$ cat config.mk
export PLATFORM = asap7
export DESIGN_NAME = alu_arbiter_flat
export DESIGN_NICKNAME = d
export VERILOG_FILES = /design/src/rtl/alu_arbiter_if.sv /design/src/rtl/alu_arbiter.sv /design/src/flat_wrapper.sv
export SDC_FILE = /design/constraint.sdc
export NUM_CORES = 1
export LEC_CHECK = 0
export BUFFER_PORTS_ARGS = -buffer_cell BUFx2_ASAP7_75t_R
export CORE_MARGIN = 1.5
export CORE_UTILIZATION = 52
export CORNER = TC
export CTS_CLUSTER_DIAMETER = 30
export DETAILED_ROUTE_END_ITERATION = 10
export HOLD_SLACK_MARGIN = 10.0
export PLACE_DENSITY = 0.87
export REMOVE_ABC_BUFFERS = 1
export SLEW_MARGIN = 20
export SYNTH_ARGS = -nofsm -noshare
export SYNTH_HDL_FRONTEND = slang
export SYNTH_SLANG_ARGS = --single-unit
$ cat constraint.sdc
# times in ps, capacitances in fF
create_clock -name CLK -period 400 [get_ports CLK]
set_input_delay 60 -clock CLK [delete_from_list [all_inputs] [get_ports CLK]]
set_output_delay 60 -clock CLK [all_outputs]
set_load 0.5 [all_outputs]
$ cat src/rtl/alu_arbiter_if.sv
// Requester-side and ALU-side signals of alu_arbiter, bundled as one interface.
// slave: the arbiter's view; master: the requesters plus the ALU driving it.
interface alu_arbiter_if;
    logic        req0;
    logic        req1;
    logic [31:0] opA0;
    logic [31:0] opA1;
    logic [31:0] opB0;
    logic [31:0] opB1;
    logic [3:0]  aluop0;
    logic [3:0]  aluop1;
    logic        done0;
    logic        done1;
    logic [31:0] result;
    logic [2:0]  flags;
    logic        busy;
    logic        grant;
    logic [31:0] aluA;
    logic [31:0] aluB;
    logic [3:0]  aluOp;
    logic [31:0] aluOut;
    logic        aluNeg;
    logic        aluZero;
    logic        aluOf;

    modport slave (
        input  req0, req1, opA0, opA1, opB0, opB1, aluop0, aluop1,
        output done0, done1, result, flags, busy, grant,
        output aluA, aluB, aluOp,
        input  aluOut, aluNeg, aluZero, aluOf
    );

    modport master (
        output req0, req1, opA0, opA1, opB0, opB1, aluop0, aluop1,
        input  done0, done1, result, flags, busy, grant,
        input  aluA, aluB, aluOp,
        output aluOut, aluNeg, aluZero, aluOf
    );
endinterface

$ cat src/rtl/alu_arbiter.sv
// Two-requester arbiter sharing one combinational ALU: IDLE -> EXEC -> DONE.
// Define ALU_ARB_FIXED_PRIO_EN for fixed priority (requester 0 wins ties); default is round-robin.
module alu_arbiter (
    input  logic          CLK,
    input  logic          RST,
    alu_arbiter_if.slave  bus
);
    typedef logic [31:0] word_t;
    typedef enum logic [1:0] {IDLE, EXEC, DONE} state_t;

    state_t      stateReg, stateNext;
    logic        grantReg, grantNext;
    word_t       opAReg, opANext;
    word_t       opBReg, opBNext;
    logic [3:0]  opReg, opNext;
    word_t       resultReg, resultNext;
    logic [2:0]  flagsReg, flagsNext;

    logic [1:0]  reqVec;
    logic [1:0]  doneVec;
    word_t       opAIn [2];
    word_t       opBIn [2];
    logic [3:0]  opIn [2];
    logic        winner;

    assign reqVec   = {bus.req1, bus.req0};
    assign opAIn[0] = bus.opA0;
    assign opAIn[1] = bus.opA1;
    assign opBIn[0] = bus.opB0;
    assign opBIn[1] = bus.opB1;
    assign opIn[0]  = bus.aluop0;
    assign opIn[1]  = bus.aluop1;

    always_ff @(posedge CLK) begin
        if (RST) begin
            stateReg  <= IDLE;
            grantReg  <= 1'b1;
            opAReg    <= '0;
            opBReg    <= '0;
            opReg     <= '0;
            resultReg <= '0;
            flagsReg  <= '0;
        end else begin
            stateReg  <= stateNext;
            grantReg  <= grantNext;
            opAReg    <= opANext;
            opBReg    <= opBNext;
            opReg     <= opNext;
            resultReg <= resultNext;
            flagsReg  <= flagsNext;
        end
    end

    always_comb begin
        stateNext  = stateReg;
        grantNext  = grantReg;
        opANext    = opAReg;
        opBNext    = opBReg;
        opNext     = opReg;
        resultNext = resultReg;
        flagsNext  = flagsReg;
        winner     = 1'b0;
        case (stateReg)
            IDLE: begin
                if (|reqVec) begin
`ifdef ALU_ARB_FIXED_PRIO_EN
                    winner = reqVec[0] ? 1'b0 : 1'b1;
`else
                    // On a tie the requester that was not served last wins.
                    winner = (&reqVec) ? ~grantReg : reqVec[1];
`endif
                    grantNext = winner;
                    opANext   = opAIn[winner];
                    opBNext   = opBIn[winner];
                    opNext    = opIn[winner];
                    stateNext = EXEC;
                end
            end
            EXEC: begin
                resultNext = bus.aluOut;
                flagsNext  = {bus.aluNeg, bus.aluZero, bus.aluOf};
                stateNext  = DONE;
            end
            DONE: begin
                stateNext = IDLE;
            end
            default: begin
                stateNext = IDLE;
            end
        endcase
    end

    for (genvar gi = 0; gi < 2; gi++) begin : g_done
        assign doneVec[gi] = (stateReg == DONE) && (grantReg == 1'(gi));
    end

    // ALU inputs come straight from the operand registers so they stay quiet while idle.
    assign bus.done0  = doneVec[0];
    assign bus.done1  = doneVec[1];
    assign bus.result = resultReg;
    assign bus.flags  = flagsReg;
    assign bus.busy   = (stateReg != IDLE);
    assign bus.grant  = grantReg;
    assign bus.aluA   = opAReg;
    assign bus.aluB   = opBReg;
    assign bus.aluOp  = opReg;
endmodule

$ cat src/flat_wrapper.sv
// flat-port wrapper written by rule: the top's interface ports become plain ports
module alu_arbiter_flat 
  (CLK, RST, bus_req0, bus_req1, bus_opA0, bus_opA1, bus_opB0, bus_opB1, bus_aluop0, bus_aluop1, bus_done0, bus_done1, bus_result, bus_flags, bus_busy, bus_grant, bus_aluA, bus_aluB, bus_aluOp, bus_aluOut, bus_aluNeg, bus_aluZero, bus_aluOf);
  alu_arbiter_if bus_i ();
  input  logic CLK;
  input  logic RST;
  input wire logic [$bits(bus_i.req0)-1:0] bus_req0;
  input wire logic [$bits(bus_i.req1)-1:0] bus_req1;
  input wire logic [$bits(bus_i.opA0)-1:0] bus_opA0;
  input wire logic [$bits(bus_i.opA1)-1:0] bus_opA1;
  input wire logic [$bits(bus_i.opB0)-1:0] bus_opB0;
  input wire logic [$bits(bus_i.opB1)-1:0] bus_opB1;
  input wire logic [$bits(bus_i.aluop0)-1:0] bus_aluop0;
  input wire logic [$bits(bus_i.aluop1)-1:0] bus_aluop1;
  output wire logic [$bits(bus_i.done0)-1:0] bus_done0;
  output wire logic [$bits(bus_i.done1)-1:0] bus_done1;
  output wire logic [$bits(bus_i.result)-1:0] bus_result;
  output wire logic [$bits(bus_i.flags)-1:0] bus_flags;
  output wire logic [$bits(bus_i.busy)-1:0] bus_busy;
  output wire logic [$bits(bus_i.grant)-1:0] bus_grant;
  output wire logic [$bits(bus_i.aluA)-1:0] bus_aluA;
  output wire logic [$bits(bus_i.aluB)-1:0] bus_aluB;
  output wire logic [$bits(bus_i.aluOp)-1:0] bus_aluOp;
  input wire logic [$bits(bus_i.aluOut)-1:0] bus_aluOut;
  input wire logic [$bits(bus_i.aluNeg)-1:0] bus_aluNeg;
  input wire logic [$bits(bus_i.aluZero)-1:0] bus_aluZero;
  input wire logic [$bits(bus_i.aluOf)-1:0] bus_aluOf;
  assign bus_i.req0 = bus_req0;
  assign bus_i.req1 = bus_req1;
  assign bus_i.opA0 = bus_opA0;
  assign bus_i.opA1 = bus_opA1;
  assign bus_i.opB0 = bus_opB0;
  assign bus_i.opB1 = bus_opB1;
  assign bus_i.aluop0 = bus_aluop0;
  assign bus_i.aluop1 = bus_aluop1;
  assign bus_done0 = bus_i.done0;
  assign bus_done1 = bus_i.done1;
  assign bus_result = bus_i.result;
  assign bus_flags = bus_i.flags;
  assign bus_busy = bus_i.busy;
  assign bus_grant = bus_i.grant;
  assign bus_aluA = bus_i.aluA;
  assign bus_aluB = bus_i.aluB;
  assign bus_aluOp = bus_i.aluOp;
  assign bus_i.aluOut = bus_aluOut;
  assign bus_i.aluNeg = bus_aluNeg;
  assign bus_i.aluZero = bus_aluZero;
  assign bus_i.aluOf = bus_aluOf;
  alu_arbiter u_core (.CLK(CLK), .RST(RST), .bus(bus_i));
endmodule
# Word level (Yosys, flattened, before mapping)
# Index checks and enable logic that the tools add are counted.
[classes]
eq_ne = 3
n_reduce_logical = 7
magnitude_cmp = 1
mux = 12
bitwise = 2
[ops]
columns = ["operator", "count"]
rows = [
  ["2-to-1 mux 32 bit", 6],
  ["2-to-1 mux 4 bit", 3],
  ["one-hot mux 2 bit (2 select lines)", 1],
  ["AND reduction 2 bit", 2],
  ["== test 2 x 1 -> 1 bit, second input constant", 1],
  ["== test 2 bit, second input constant", 1],
  ["greater-or-equal comparator 2 bit, second input constant", 1],
  ["logical AND 1 bit", 2],
  ["zero test 2 bit", 1],
  ["2-to-1 mux 2 bit", 1],
  ["inequality test 2 x 1 -> 1 bit, second input constant", 1],
  ["NOT 1 -> 2 bit", 1],
  ["nonzero test 2 bit", 1],
  ["OR reduction 2 bit", 1],
  ["2-to-1 mux 1 bit", 1],
  ["NOT 1 bit", 1],
]
[totals]
register_bits = 106

# Logic depth before layout (Yosys ltp)
# Gate-level depths: netlist of the first run.
[logic_depth]
depth_word = 6
ltp_mapped = 6
depth_no_buf = 4

# Least setup slack after synthesis of the first run
# Ideal clock, no wire load.
[synth_path]
path_type = "reg2reg"
from = "register u_core.stateReg[0]"
to = "register u_core.opBReg[16] (netlist: u_core.bus.aluB[16])"
setup_slack_ps = 177.6
path_buffers = 2
t_arrival_ps = 202.3
required_ps = 379.9
path_stages_with_launch = 7
cell_sequence = "DFFHQNx1 AND2x4 OAI21x1 BUFx3 BUFx3 NAND2x1 OA211x2"
[synth_via]
elab_chain_cells = 2
[synth_rtl]
columns = ["item", "line", "source"]
rows = [
  ["start: declaration", "alu_arbiter.sv:11", "state_t stateReg, stateNext;"],
  ["start signal: assignment", "alu_arbiter.sv:44", "stateReg <= stateNext;"],
  ["zero test 2 bit", "alu_arbiter.sv:63", "case (stateReg)"],
  ["AND reduction 2 bit (no source line)", "--", ""],
  ["end signal: assignment", "alu_arbiter.sv:47", "opBReg <= opBNext;"],
  ["end: declaration", "alu_arbiter.sv:14", "word_t opBReg, opBNext;"],
]
# Every way passes these cells.
# A chain may end at the register's enable or synchronous reset.

# Worst setup path after layout of the first run
[layout_path]
from = "register u_core.stateReg[0]"
to = "register u_core.opBReg[3] (netlist: u_core.bus.aluB[3])"
# Same word-level chain as after synthesis.

==> impl_metrics.json, run 1 <==
{
  "status": "finished, violations left",
  "failed_checks": "slew limit",
  "final_layout_size_suffix_gt1_share_pct": 55.2,
  "grt_start_max_net_pins": 139,
  "cts.repair_timing.setup_buffer_count": 0,
  "cts_made_buffers": 9,
  "rsz0062_at_grt": "false",
  "postSynthCellCount": 617,
  "critical_path.reg2reg.startpoint": "u_core.stateReg[0]",
  "worst_setup_path_end_kind": "flip-flop",
  "clock_power_share_pct": 24.3,
  "nFillCells": 687,
  "antennaDiodeCount": 0,
  "holdPathEnd": "u_core.stateReg[0]",
  "layout.cells.most_common_list": "284 x BUFx2, 106 x INVx1, 106 x DFFHQNx1",
  "swShare_pct": 26.9,
  "final_routed_wirelength_across_all_metal_layers_um": 2010,
  "ff2ff_setup_slack_ps": 31,
  "timing.critical_path.from_type": "flip-flop",
  "proportion_of_netlist_area_held_by_the_largest_area_contributor_pct": 41.8,
  "die_area_um2": 223,
  "area_growth_pct": 29.6,
  "commonest_non_fill_non_tap_cell_in_the_layout": "BUFx2",
  "average_wire_length_per_cell_after_detail_routing_um": 2.10,
  "max_freq_mhz": 2710,
  "drtPass1Iterations": 4,
  "synth-seq-area-share_pct": 41.8,
  "synthDistinctLibCells": 17,
  "drcViolationCount": 0,
  "synth.top_cells.by_area": "DFFHQNx1 42%, OA211x2 16%, AO21x1 12%",
  "power.density_nw_per_um2": 8660,
  "m4_length_um": 374,
  "grt.total_usage_pct": 10.7,
  "die_width_um": 14.9,
  "dp_cells": 941,
  "worst_setup_path_startpoint": "u_core.stateReg[0]",
  "share_seq_of_total_power_pct": 45.8,
  "required_worst_endpoint_ps": 454,
  "port_buffers": 281,
  "hold_viol_final": 0,
  "drv_slew": 79,
  "peakVddDrop_mv": 3.97,
  "min_path_cells": 3,
  "endpoint_of_the_lowest_slack_register_to_register_path": "u_core.bus.aluB[3]",
  "num_rows": 43,
  "cp.arrival_ps": 423,
  "hp-start": "RST",
  "m3RoutedLength_um": 801,
  "routed-via-count": 6371,
  "synth_seq_cells": 106,
  "tightestPinTransition_ps": 396,
  "cts_max_level": 3,
  "floorplan.initialDensity_pct": 53.6,
  "highest_signal_layer_in_the_routed_design": "M5",
  "totalPowerFinal_mw": 0.830,
  "first_global_vias": 6114,
  "timing.final.crit_period_ps": 369,
  "synth_top_area_cell": "DFFHQNx1",
  "ios": 282,
  "post_synthesis_area_per_instance_um2": 0.120,
  "detailed_place_hpwl_um": 1540,
  "period_share_pct": 92.3,
  "core_utilization_of_the_finished_layout_pct": 69.4,
  "initialDrtViolationCount": 208,
  "internal_power_mw": 0.606,
  "power.static_leakage_nw": 81.8,
  "finalNonFillerCells": 958,
  "min_path_type": "in2reg",
  "max-cap-violations": 0,
  "wirelength_m2_um": 678,
  "gpl.final_weighted_congestion": 0.587,
  "clk_latency_ps": 67,
  "viasPerCell": 6.65,
  "slew-limit-headroom_pct": -23.8,
  "tritoncts": "built",
  "power.switching_mw": 0.223,
  "grt_pass1_wl_um": 3100,
  "clock_transition_at_the_registers_of_the_reported_paths_ps": 30,
  "total_of_hold_buffers_inserted_after_clock_tree_synthesis": 1,
  "final_report_setup_violation_count": 0,
  "synth.cell_area_um2": 73.9,
  "critical_path_class": "reg2reg",
  "global_route.overflow_total": 0,
  "count_of_instances_resized_after_the_clock_tree_is_built": 0,
  "critical_path.max_fanout": 138,
  "finClkSkew_ps": 5.47,
  "root_buf_cell": "BUFx4",
  "ys_warn_count": 1,
  "die_h_um": 14.9,
  "ant_nets": 0,
  "clock_sink_count": 106,
  "clk_path_buf_depth": 2,
  "power_frac_comb_pct": 29.9,
  "fin_nets": 1042,
  "coreArea_um2": 138,
  "worst-r2r-cell-count": 5
}
## synthesized netlist by cell type
| library cell | instances |
|---|---|
| AND3x1 | 3 |
| OA211x2 | 103 |
| NOR2x1 | 1 |
| INVx1 | 107 |
| AO221x1 | 1 |
| NAND2x1 | 69 |
| AO21x1 | 103 |
| BUFx2 | 33 |
| BUFx4f | 1 |
| AND2x4 | 1 |
| OA21x2 | 1 |
| AND2x2 | 68 |
| OAI21x1 | 2 |
| INVx2 | 2 |
| DFFHQNx1 | 106 |
| BUFx6f | 5 |
| BUFx3 | 11 |
## worst max path at each step
| stage | to | slack (ps) | cells after the start |
|---|---|---|---|
| 2_1_floorplan | u_core.bus.aluA[0] | -223 | 4 |
| 3_3_place_gp | u_core.bus.aluA[9] | 134 | 5 |
| 3_5_place_dp | u_core.bus.aluA[21] | 133 | 5 |
| 4_1_cts | bus_done0 | 83 | 4 |
| 5_1_grt | bus_done0 | 71 | 4 |
| 6_report | u_core.bus.aluB[3] | 31 | 5 |
## power groups by stage
stage / logic (mW) / clock network, mW / registers, mW
global placement: 0.236 / 0 / 0.393
detailed placement: 0.240 / 0 / 0.393
finish: 0.248 / 0.201 / 0.380
global route: 0.255 / 0.211 / 0.382
CTS: 0.241 / 0.202 / 0.381
floorplan: 0.186 / 0 / 0.392
## routing by layer
metal  track usage (%)  up-vias
M6                   0        0
M4                8.58      151
M3                17.7      537
M5                5.78        0
M7                   0        -
M1                   -     2513
M2                21.5     3170
## cell families after synthesis
family	Yosys count	share of synthesized area (%)
AOI/OAI and AO/OA	210	29.1
buffers and inverters	159	12.2
and+or+nand+nor	142	16.9
DFF	106	41.8
## registers in the layout, summed over array words and instances, names as in the netlist
| register | count |
|---|---|
| u_core.bus.aluA | 32 |
| u_core.bus.aluB | 32 |
| u_core.bus.result | 32 |
| u_core.bus.aluOp | 4 |
| u_core.bus.flags | 3 |
| u_core.stateReg | 2 |
| u_core.bus.grant | 1 |
## layout make-up
type,instances,area (um^2),share of cell area (%)
Tap cell,86,2.51,2.62
Multi-Input combinational cell,352,34.0,35.5
Inverter,109,4.81,5.02
Timing Repair Buffer,289,21.4,22.4
Sequential cell,106,30.9,32.3
Clock inverter,1,0.117,0.122
Clock buffer,15,2.03,2.12
## worst max-delay path: stages (launching register included)
cell and delay, ps:
DFFHQNx1 71, AND2x4 29, OAI21x1 12, BUFx10 32, NAND2x1 52, OA211x2 36
## through the flow
stage	area, um^2	setup slack (ps)	setup TNS, ps	hold WS, ps
floorplan	69.7	-223	-15554	57.4
global placement	93.5	134	0	79.7
detailed placement	93.5	133	0	80.1
CTS	95.8	82.6	0	18.7
global route	95.8	70.9	0	15.3
finish	95.8	31.0	0	20.5
Note: power is estimated with default switching activity, not from simulation.
==> inputs of run 2 (changes only) <==
- CORE_MARGIN: 1.5 -> default
==> impl_metrics.json, run 2 (synthesis gave the netlist of run 1 again) <==
{
  "gr-usage-m2_pct": 24.3,
  "floorplan.initialDensity_pct": 53.6,
  "tightestPinTransition_ps": 219,
  "timing.critical_path.cells": "BUFx3, INVx1, AND3x1, BUFx2",
  "peakVddDrop_mv": 3.70,
  "holdPathEnd": "u_core.bus.result[8]",
  "die_area_um2": 194,
  "cts_max_level": 3,
  "hp-start": "bus_aluOut[8]",
  "viasPerCell": 6.61,
  "clk_path_buf_depth": 2,
  "required_worst_endpoint_ps": 340,
  "worst-r2r-cell-count": 3,
  "ant_nets": 0,
  "final_routed_wirelength_across_all_metal_layers_um": 1860,
  "routed-via-count": 6330,
  "drv_slew": 0,
  "cts_made_buffers": 9,
  "grt_busiest_layer": "M2",
  "die_h_um": 13.9,
  "min_path_type": "in2reg",
  "timing.critical_path.from_type": "flip-flop",
  "clock_sink_count": 106,
  "setup_total_negative_slack_ps": 0,
  "max-cap-violations": 0,
  "cpPeakStageDelay_ps": 60,
  "ios": 282,
  "commonest_non_fill_non_tap_cell_in_the_layout": "BUFx2",
  "timing.final.crit_period_ps": 312,
  "drtPass1Iterations": 4,
  "period_share_pct": 78.0,
  "critical_path.max_fanout": 38,
  "port_buffers": 281,
  "ff2ff_setup_slack_ps": 89,
  "core_utilization_of_the_finished_layout_pct": 69.0,
  "clk_latency_ps": 66,
  "status": "finished, final reports clean",
  "power.density_nw_per_um2": 8190,
  "area_growth_pct": 28.8,
  "final_report_setup_violation_count": 0,
  "critical_path_class": "reg2out",
  "detailed_place_hpwl_um": 1430,
  "antennaDiodeCount": 0,
  "final_layout_size_suffix_gt1_share_pct": 55.2,
  "nFillCells": 700,
  "rsz0062_at_grt": "false",
  "grt_pass1_wl_um": 2900,
  "num_rows": 43,
  "global_route.usage.m4_pct": 8.78,
  "cp.arrival_ps": 252,
  "worst_setup_path_end_kind": "primary output",
  "fin_nets": 1044,
  "critical_path.reg2reg.startpoint": "u_core.stateReg[1]",
  "total_of_hold_buffers_inserted_after_clock_tree_synthesis": 1,
  "layout.cells.most_common_list": "283 x BUFx2, 106 x INVx1, 106 x DFFHQNx1",
  "drcViolationCount": 0,
  "max_freq_mhz": 3200,
  "initialDrtViolationCount": 223,
  "finClkSkew_ps": 4.20,
  "power.static_leakage_nw": 80.8,
  "clock_transition_at_the_registers_of_the_reported_paths_ps": 29,
  "die_width_um": 13.9,
  "average_wire_length_per_cell_after_detail_routing_um": 1.94,
  "cell_with_the_largest_stage_delay_on_the_worst_path": "DFFHQNx1",
  "global_route.overflow_total": 0,
  "min_path_cells": 2,
  "tritoncts": "built",
  "coreArea_um2": 138,
  "gpl.final_weighted_congestion": 0.571,
  "count_of_instances_resized_after_the_clock_tree_is_built": 0,
  "grt_start_max_net_pins": 111,
  "root_buf_cell": "BUFx4",
  "grt.total_usage_pct": 11.6,
  "first_global_vias": 6177,
  "m3_usage_pct": 18.9,
  "hold_viol_final": 0,
  "slew-limit-headroom_pct": 31.4,
  "cts.repair_timing.setup_buffer_count": 0,
  "endpoint_of_the_lowest_slack_register_to_register_path": "u_core.bus.result[1]"
}
## run 2: metal layers
layer	share of wire [%]	wire (um)	up-vias
M5	7.5	140	0
M6	0	0	0
M4	20	374	142
M3	40	738	567
M1	-	-	2515
M7	0	0	-
M2	33	605	3106
## run 2: layout make-up
| class | instances | area, um^2 | share of cell area (%) |
|---|---|---|---|
| multi-input cells | 352 | 34.0 | 35.7 |
| inverters | 109 | 4.81 | 5.05 |
| repair buffers | 291 | 21.5 | 22.6 |
| clock buffers | 12 | 1.31 | 1.38 |
| flip-flops and latches | 106 | 30.9 | 32.5 |
| well taps | 86 | 2.51 | 2.63 |
| clock inverters | 2 | 0.146 | 0.153 |
## run 2: worst max-delay path by stage
stage	startpoint	end	slack (ps)	cells past startpoint
after detailed placement	u_core.stateReg[1]	u_core.bus.result[22]	95	3
after CTS	u_core.stateReg[1]	bus_done0	88	4
after floorplan	u_core.stateReg[1]	u_core.bus.aluA[0]	-223	4
after global routing	u_core.stateReg[1]	bus_done1	74	4
final	u_core.stateReg[1]	bus_done0	88	4
after global placement	u_core.stateReg[1]	u_core.bus.result[22]	104	3
## run 2: power breakdown
part | internal (mW) | switching [mW]
Sequential | 0.360 | 0.0205
Combinational | 0.142 | 0.0985
Clock | 0.0604 | 0.0987
Total | 0.562 | 0.218
## run 2: worst max-delay path: cells and delay by family, from the launching register on
family	cells	cell delay [ps]
simple gates	1	27
flops	1	60
buf+inv	3	95
## run 2: through the flow
stage          area, um^2  hold WS, ps  setup WS [ps]  power, mW  instances
2_1_floorplan        69.7         57.4           -223      0.578        567
3_3_place_gp         93.7         79.7            104      0.628        943
3_5_place_dp         93.7         81.4           95.2      0.632        943
4_1_cts              95.2         19.6           88.4      0.781        958
5_1_grt              95.2         15.9           74.2      0.805        958
6_report             95.2         21.1           87.9      0.780        958
==> inputs of run 3 (changes only) <==
- ABC_AREA: default -> 1
- CORE_UTILIZATION: 52 -> 50
- PLACE_DENSITY: 0.87 -> 0.81
- clock period: 400 -> 320 ps (I/O delays scaled with it)
==> impl_metrics.json, run 3 <==
{
  "status": "finished, final reports clean",
  "setup_total_negative_slack_ps": 0,
  "viasPerCell": 5.75,
  "ff2ff_setup_slack_ps": 43,
  "die_h_um": 15.1,
  "grt_pass1_wl_um": 3230,
  "timing.critical_path.max_delay_family": "flip-flops",
  "clock_sink_count": 106,
  "finClkSkew_ps": 4.68,
  "average_wire_length_per_cell_after_detail_routing_um": 1.63,
  "required_worst_endpoint_ps": 376,
  "worst-r2r-cell-count": 7,
  "synth.top_cells.by_area": "DFFHQNx1 36%, OAI21x1 24%, AOI21x1 14%",
  "synthArstFlopShare_pct": 0,
  "commonest_non_fill_non_tap_cell_in_the_layout": "BUFx2",
  "die_width_um": 15.1,
  "rsz0062_at_grt": "false",
  "cts.repair_timing.setup_buffer_count": 0,
  "holdPathEnd": "u_core.bus.aluA[27]",
  "timing.final.crit_period_ps": 277,
  "worst_setup_path_end_kind": "flip-flop",
  "area_growth_pct": 36.4,
  "ys_warn_count": 1,
  "fin_nets": 1313,
  "grt.total_usage_pct": 10.8,
  "die_area_um2": 228,
  "tritoncts": "built",
  "cp.arrival_ps": 334,
  "coreArea_um2": 169,
  "peakVddDrop_mv": 3.39,
  "cts_max_level": 3,
  "synth.cell_area_um2": 85.8,
  "timing.critical_path.cells": "NAND2x2, NOR2x2, BUFx6f, OAI21x1, INVx1, AOI21x1, BUFx2",
  "layout.cells.most_common_list": "408 x BUFx2, 242 x INVx1, 173 x OAI21x1",
  "timing.critical_path.from_type": "flip-flop",
  "drcViolationCount": 0,
  "synthTopCellsByCount": "243 x INVx1, 173 x OAI21x1, 106 x DFFHQNx1, 103 x AOI21x1, 68 x NAND2x1",
  "synthDistinctLibCells": 19,
  "synth_top_area_cell": "DFFHQNx1",
  "antennaDiodeCount": 0,
  "tightestPinTransition_ps": 175,
  "pre_cts_ws_ps": 77.1,
  "postSynthCellCount": 751,
  "final_layout_size_suffix_gt1_share_pct": 39.1,
  "min_path_type": "in2reg",
  "power.density_nw_per_um2": 9060,
  "critical_path.max_fanout": 51,
  "max_freq_mhz": 3610,
  "nFillCells": 811,
  "final_routed_wirelength_across_all_metal_layers_um": 2020,
  "post_synthesis_area_per_instance_um2": 0.114,
  "detailed_place_hpwl_um": 1500,
  "grt_start_max_net_pins": 53,
  "final_report_setup_violation_count": 0,
  "max-cap-violations": 0,
  "clk_latency_ps": 66,
  "cell_with_the_largest_stage_delay_on_the_worst_path": "DFFHQNx1",
  "cpPeakStageDelay_ps": 73,
  "power.static_leakage_nw": 91.0,
  "period_share_pct": 86.7,
  "global_route.overflow_total": 0,
  "endpoint_of_the_lowest_slack_register_to_register_path": "u_core.bus.aluA[8]",
  "slew-limit-headroom_pct": 45.4,
  "first_global_vias": 6922,
  "clk_path_buf_depth": 2,
  "count_of_instances_resized_after_the_clock_tree_is_built": 0,
  "layout_setup_ws_ps": 42.6,
  "hp-start": "bus_opA1[27]",
  "total_of_hold_buffers_inserted_after_clock_tree_synthesis": 106,
  "critical_path.reg2reg.startpoint": "u_core.stateReg[0]",
  "drtPass1Iterations": 4,
  "port_buffers": 281,
  "seq_area_um2": 30.9,
  "ios": 282,
  "synth_top_flop_cell": "DFFHQNx1",
  "critical_path_class": "reg2reg",
  "root_buf_cell": "BUFx4",
  "floorplan.initialDensity_pct": 50.7,
  "synth_seq_cells": 106,
  "initialDrtViolationCount": 139,
  "hold_viol_final": 0,
  "gpl.final_weighted_congestion": 0.576,
  "synth-seq-area-share_pct": 36.0,
  "min_path_cells": 5,
  "drv_slew": 0,
  "post-synth-top-count-cell": "INVx1",
  "crit_buf_inv": 3,
  "multi_input_comb_area_um2": 39.1,
  "routed-via-count": 7121,
  "totalPowerFinal_mw": 1.06,
  "cts_made_buffers": 9,
  "proportion_of_netlist_area_held_by_the_largest_area_contributor_pct": 36.0,
  "clock_transition_at_the_registers_of_the_reported_paths_ps": 31,
  "num_rows": 48,
  "ant_nets": 0
}
==> run 3: cell count changes in the layout (fill, tap and decap cells not counted), moves of 2 or more <==
cell and change:
OAI21x1 +171, INVx1 +136, BUFx2 +125, AO21x1 -103
AOI21x1 +103, OA211x2 -103, AND2x2 -66, BUFx6f +7
BUFx10 -2, BUFx3 +2, INVx2 -2
==> run 3: layout make-up <==
class                           instances  area share (%)
Multi-Input combinational cell        353            33.4
Clock buffer                           13            1.42
Sequential cell                       106            26.4
Inverter                              244            9.17
Timing Repair Buffer                  424            27.0
Clock inverter                          3           0.187
Tap cell                               96            2.39
==> run 3: cell families (layout without fill, tap and decap cells) <==
group                  Yosys count  after routing  share of synthesized area [%]
and+or+nand+nor                 76             76                           7.89
AOI/OAI and AO/OA              277            277                           37.6
DFF                            106            106                           36.0
buffers and inverters          292            684                           18.4
==> run 3: where the power goes <==
group	internal (mW)	switching [mW]
registers	0.449	0.0187
logic	0.159	0.202
clock network	0.100	0.131
==> run 3: worst max path at each step <==
stage                     cells past startpoint                from                    end
final                                         7  u_core.stateReg[0]     u_core.bus.aluA[8]
after global routing                          7  u_core.stateReg[0]     u_core.bus.aluA[8]
after CTS                                     7  u_core.stateReg[0]    u_core.bus.aluA[20]
after detailed placement                      6  u_core.stateReg[1]  u_core.bus.result[18]
after global placement                        6  u_core.stateReg[0]    u_core.bus.aluA[20]
after floorplan                               3    u_core.bus.grant       u_core.bus.grant
==> run 3: per-layer routing <==
layer | up-vias | wire length (um) | global-route usage, % | share of wire, %
M1 | 3017 | - | - | -
M2 | 3476 | 675 | 23.0 | 33
M3 | 511 | 897 | 19.8 | 44
M4 | 115 | 337 | 6.29 | 17
M5 | 2 | 110 | 4.24 | 5.4
M6 | 0 | 0 | 0 | 0
M7 | - | 0 | 0 | 0
==> run 3: tightest hold or removal path, cell delays in order <==
cell,delay [ps]
BUFx2,15
INVx1,8
OAI21x1,8
INVx1,9
AOI21x1,9
==> run 3: through the flow <==
stage	util [%]	hold slack, ps	instance area (um^2)	instances
after CTS	68.2	10.1	116	1219
after floorplan	-	51.6	80.7	703
after global routing	69.1	10.3	117	1239
final	69.1	11.5	117	1239
after detailed placement	62.6	53.0	106	1097
after global placement	62.6	52.6	106	1097
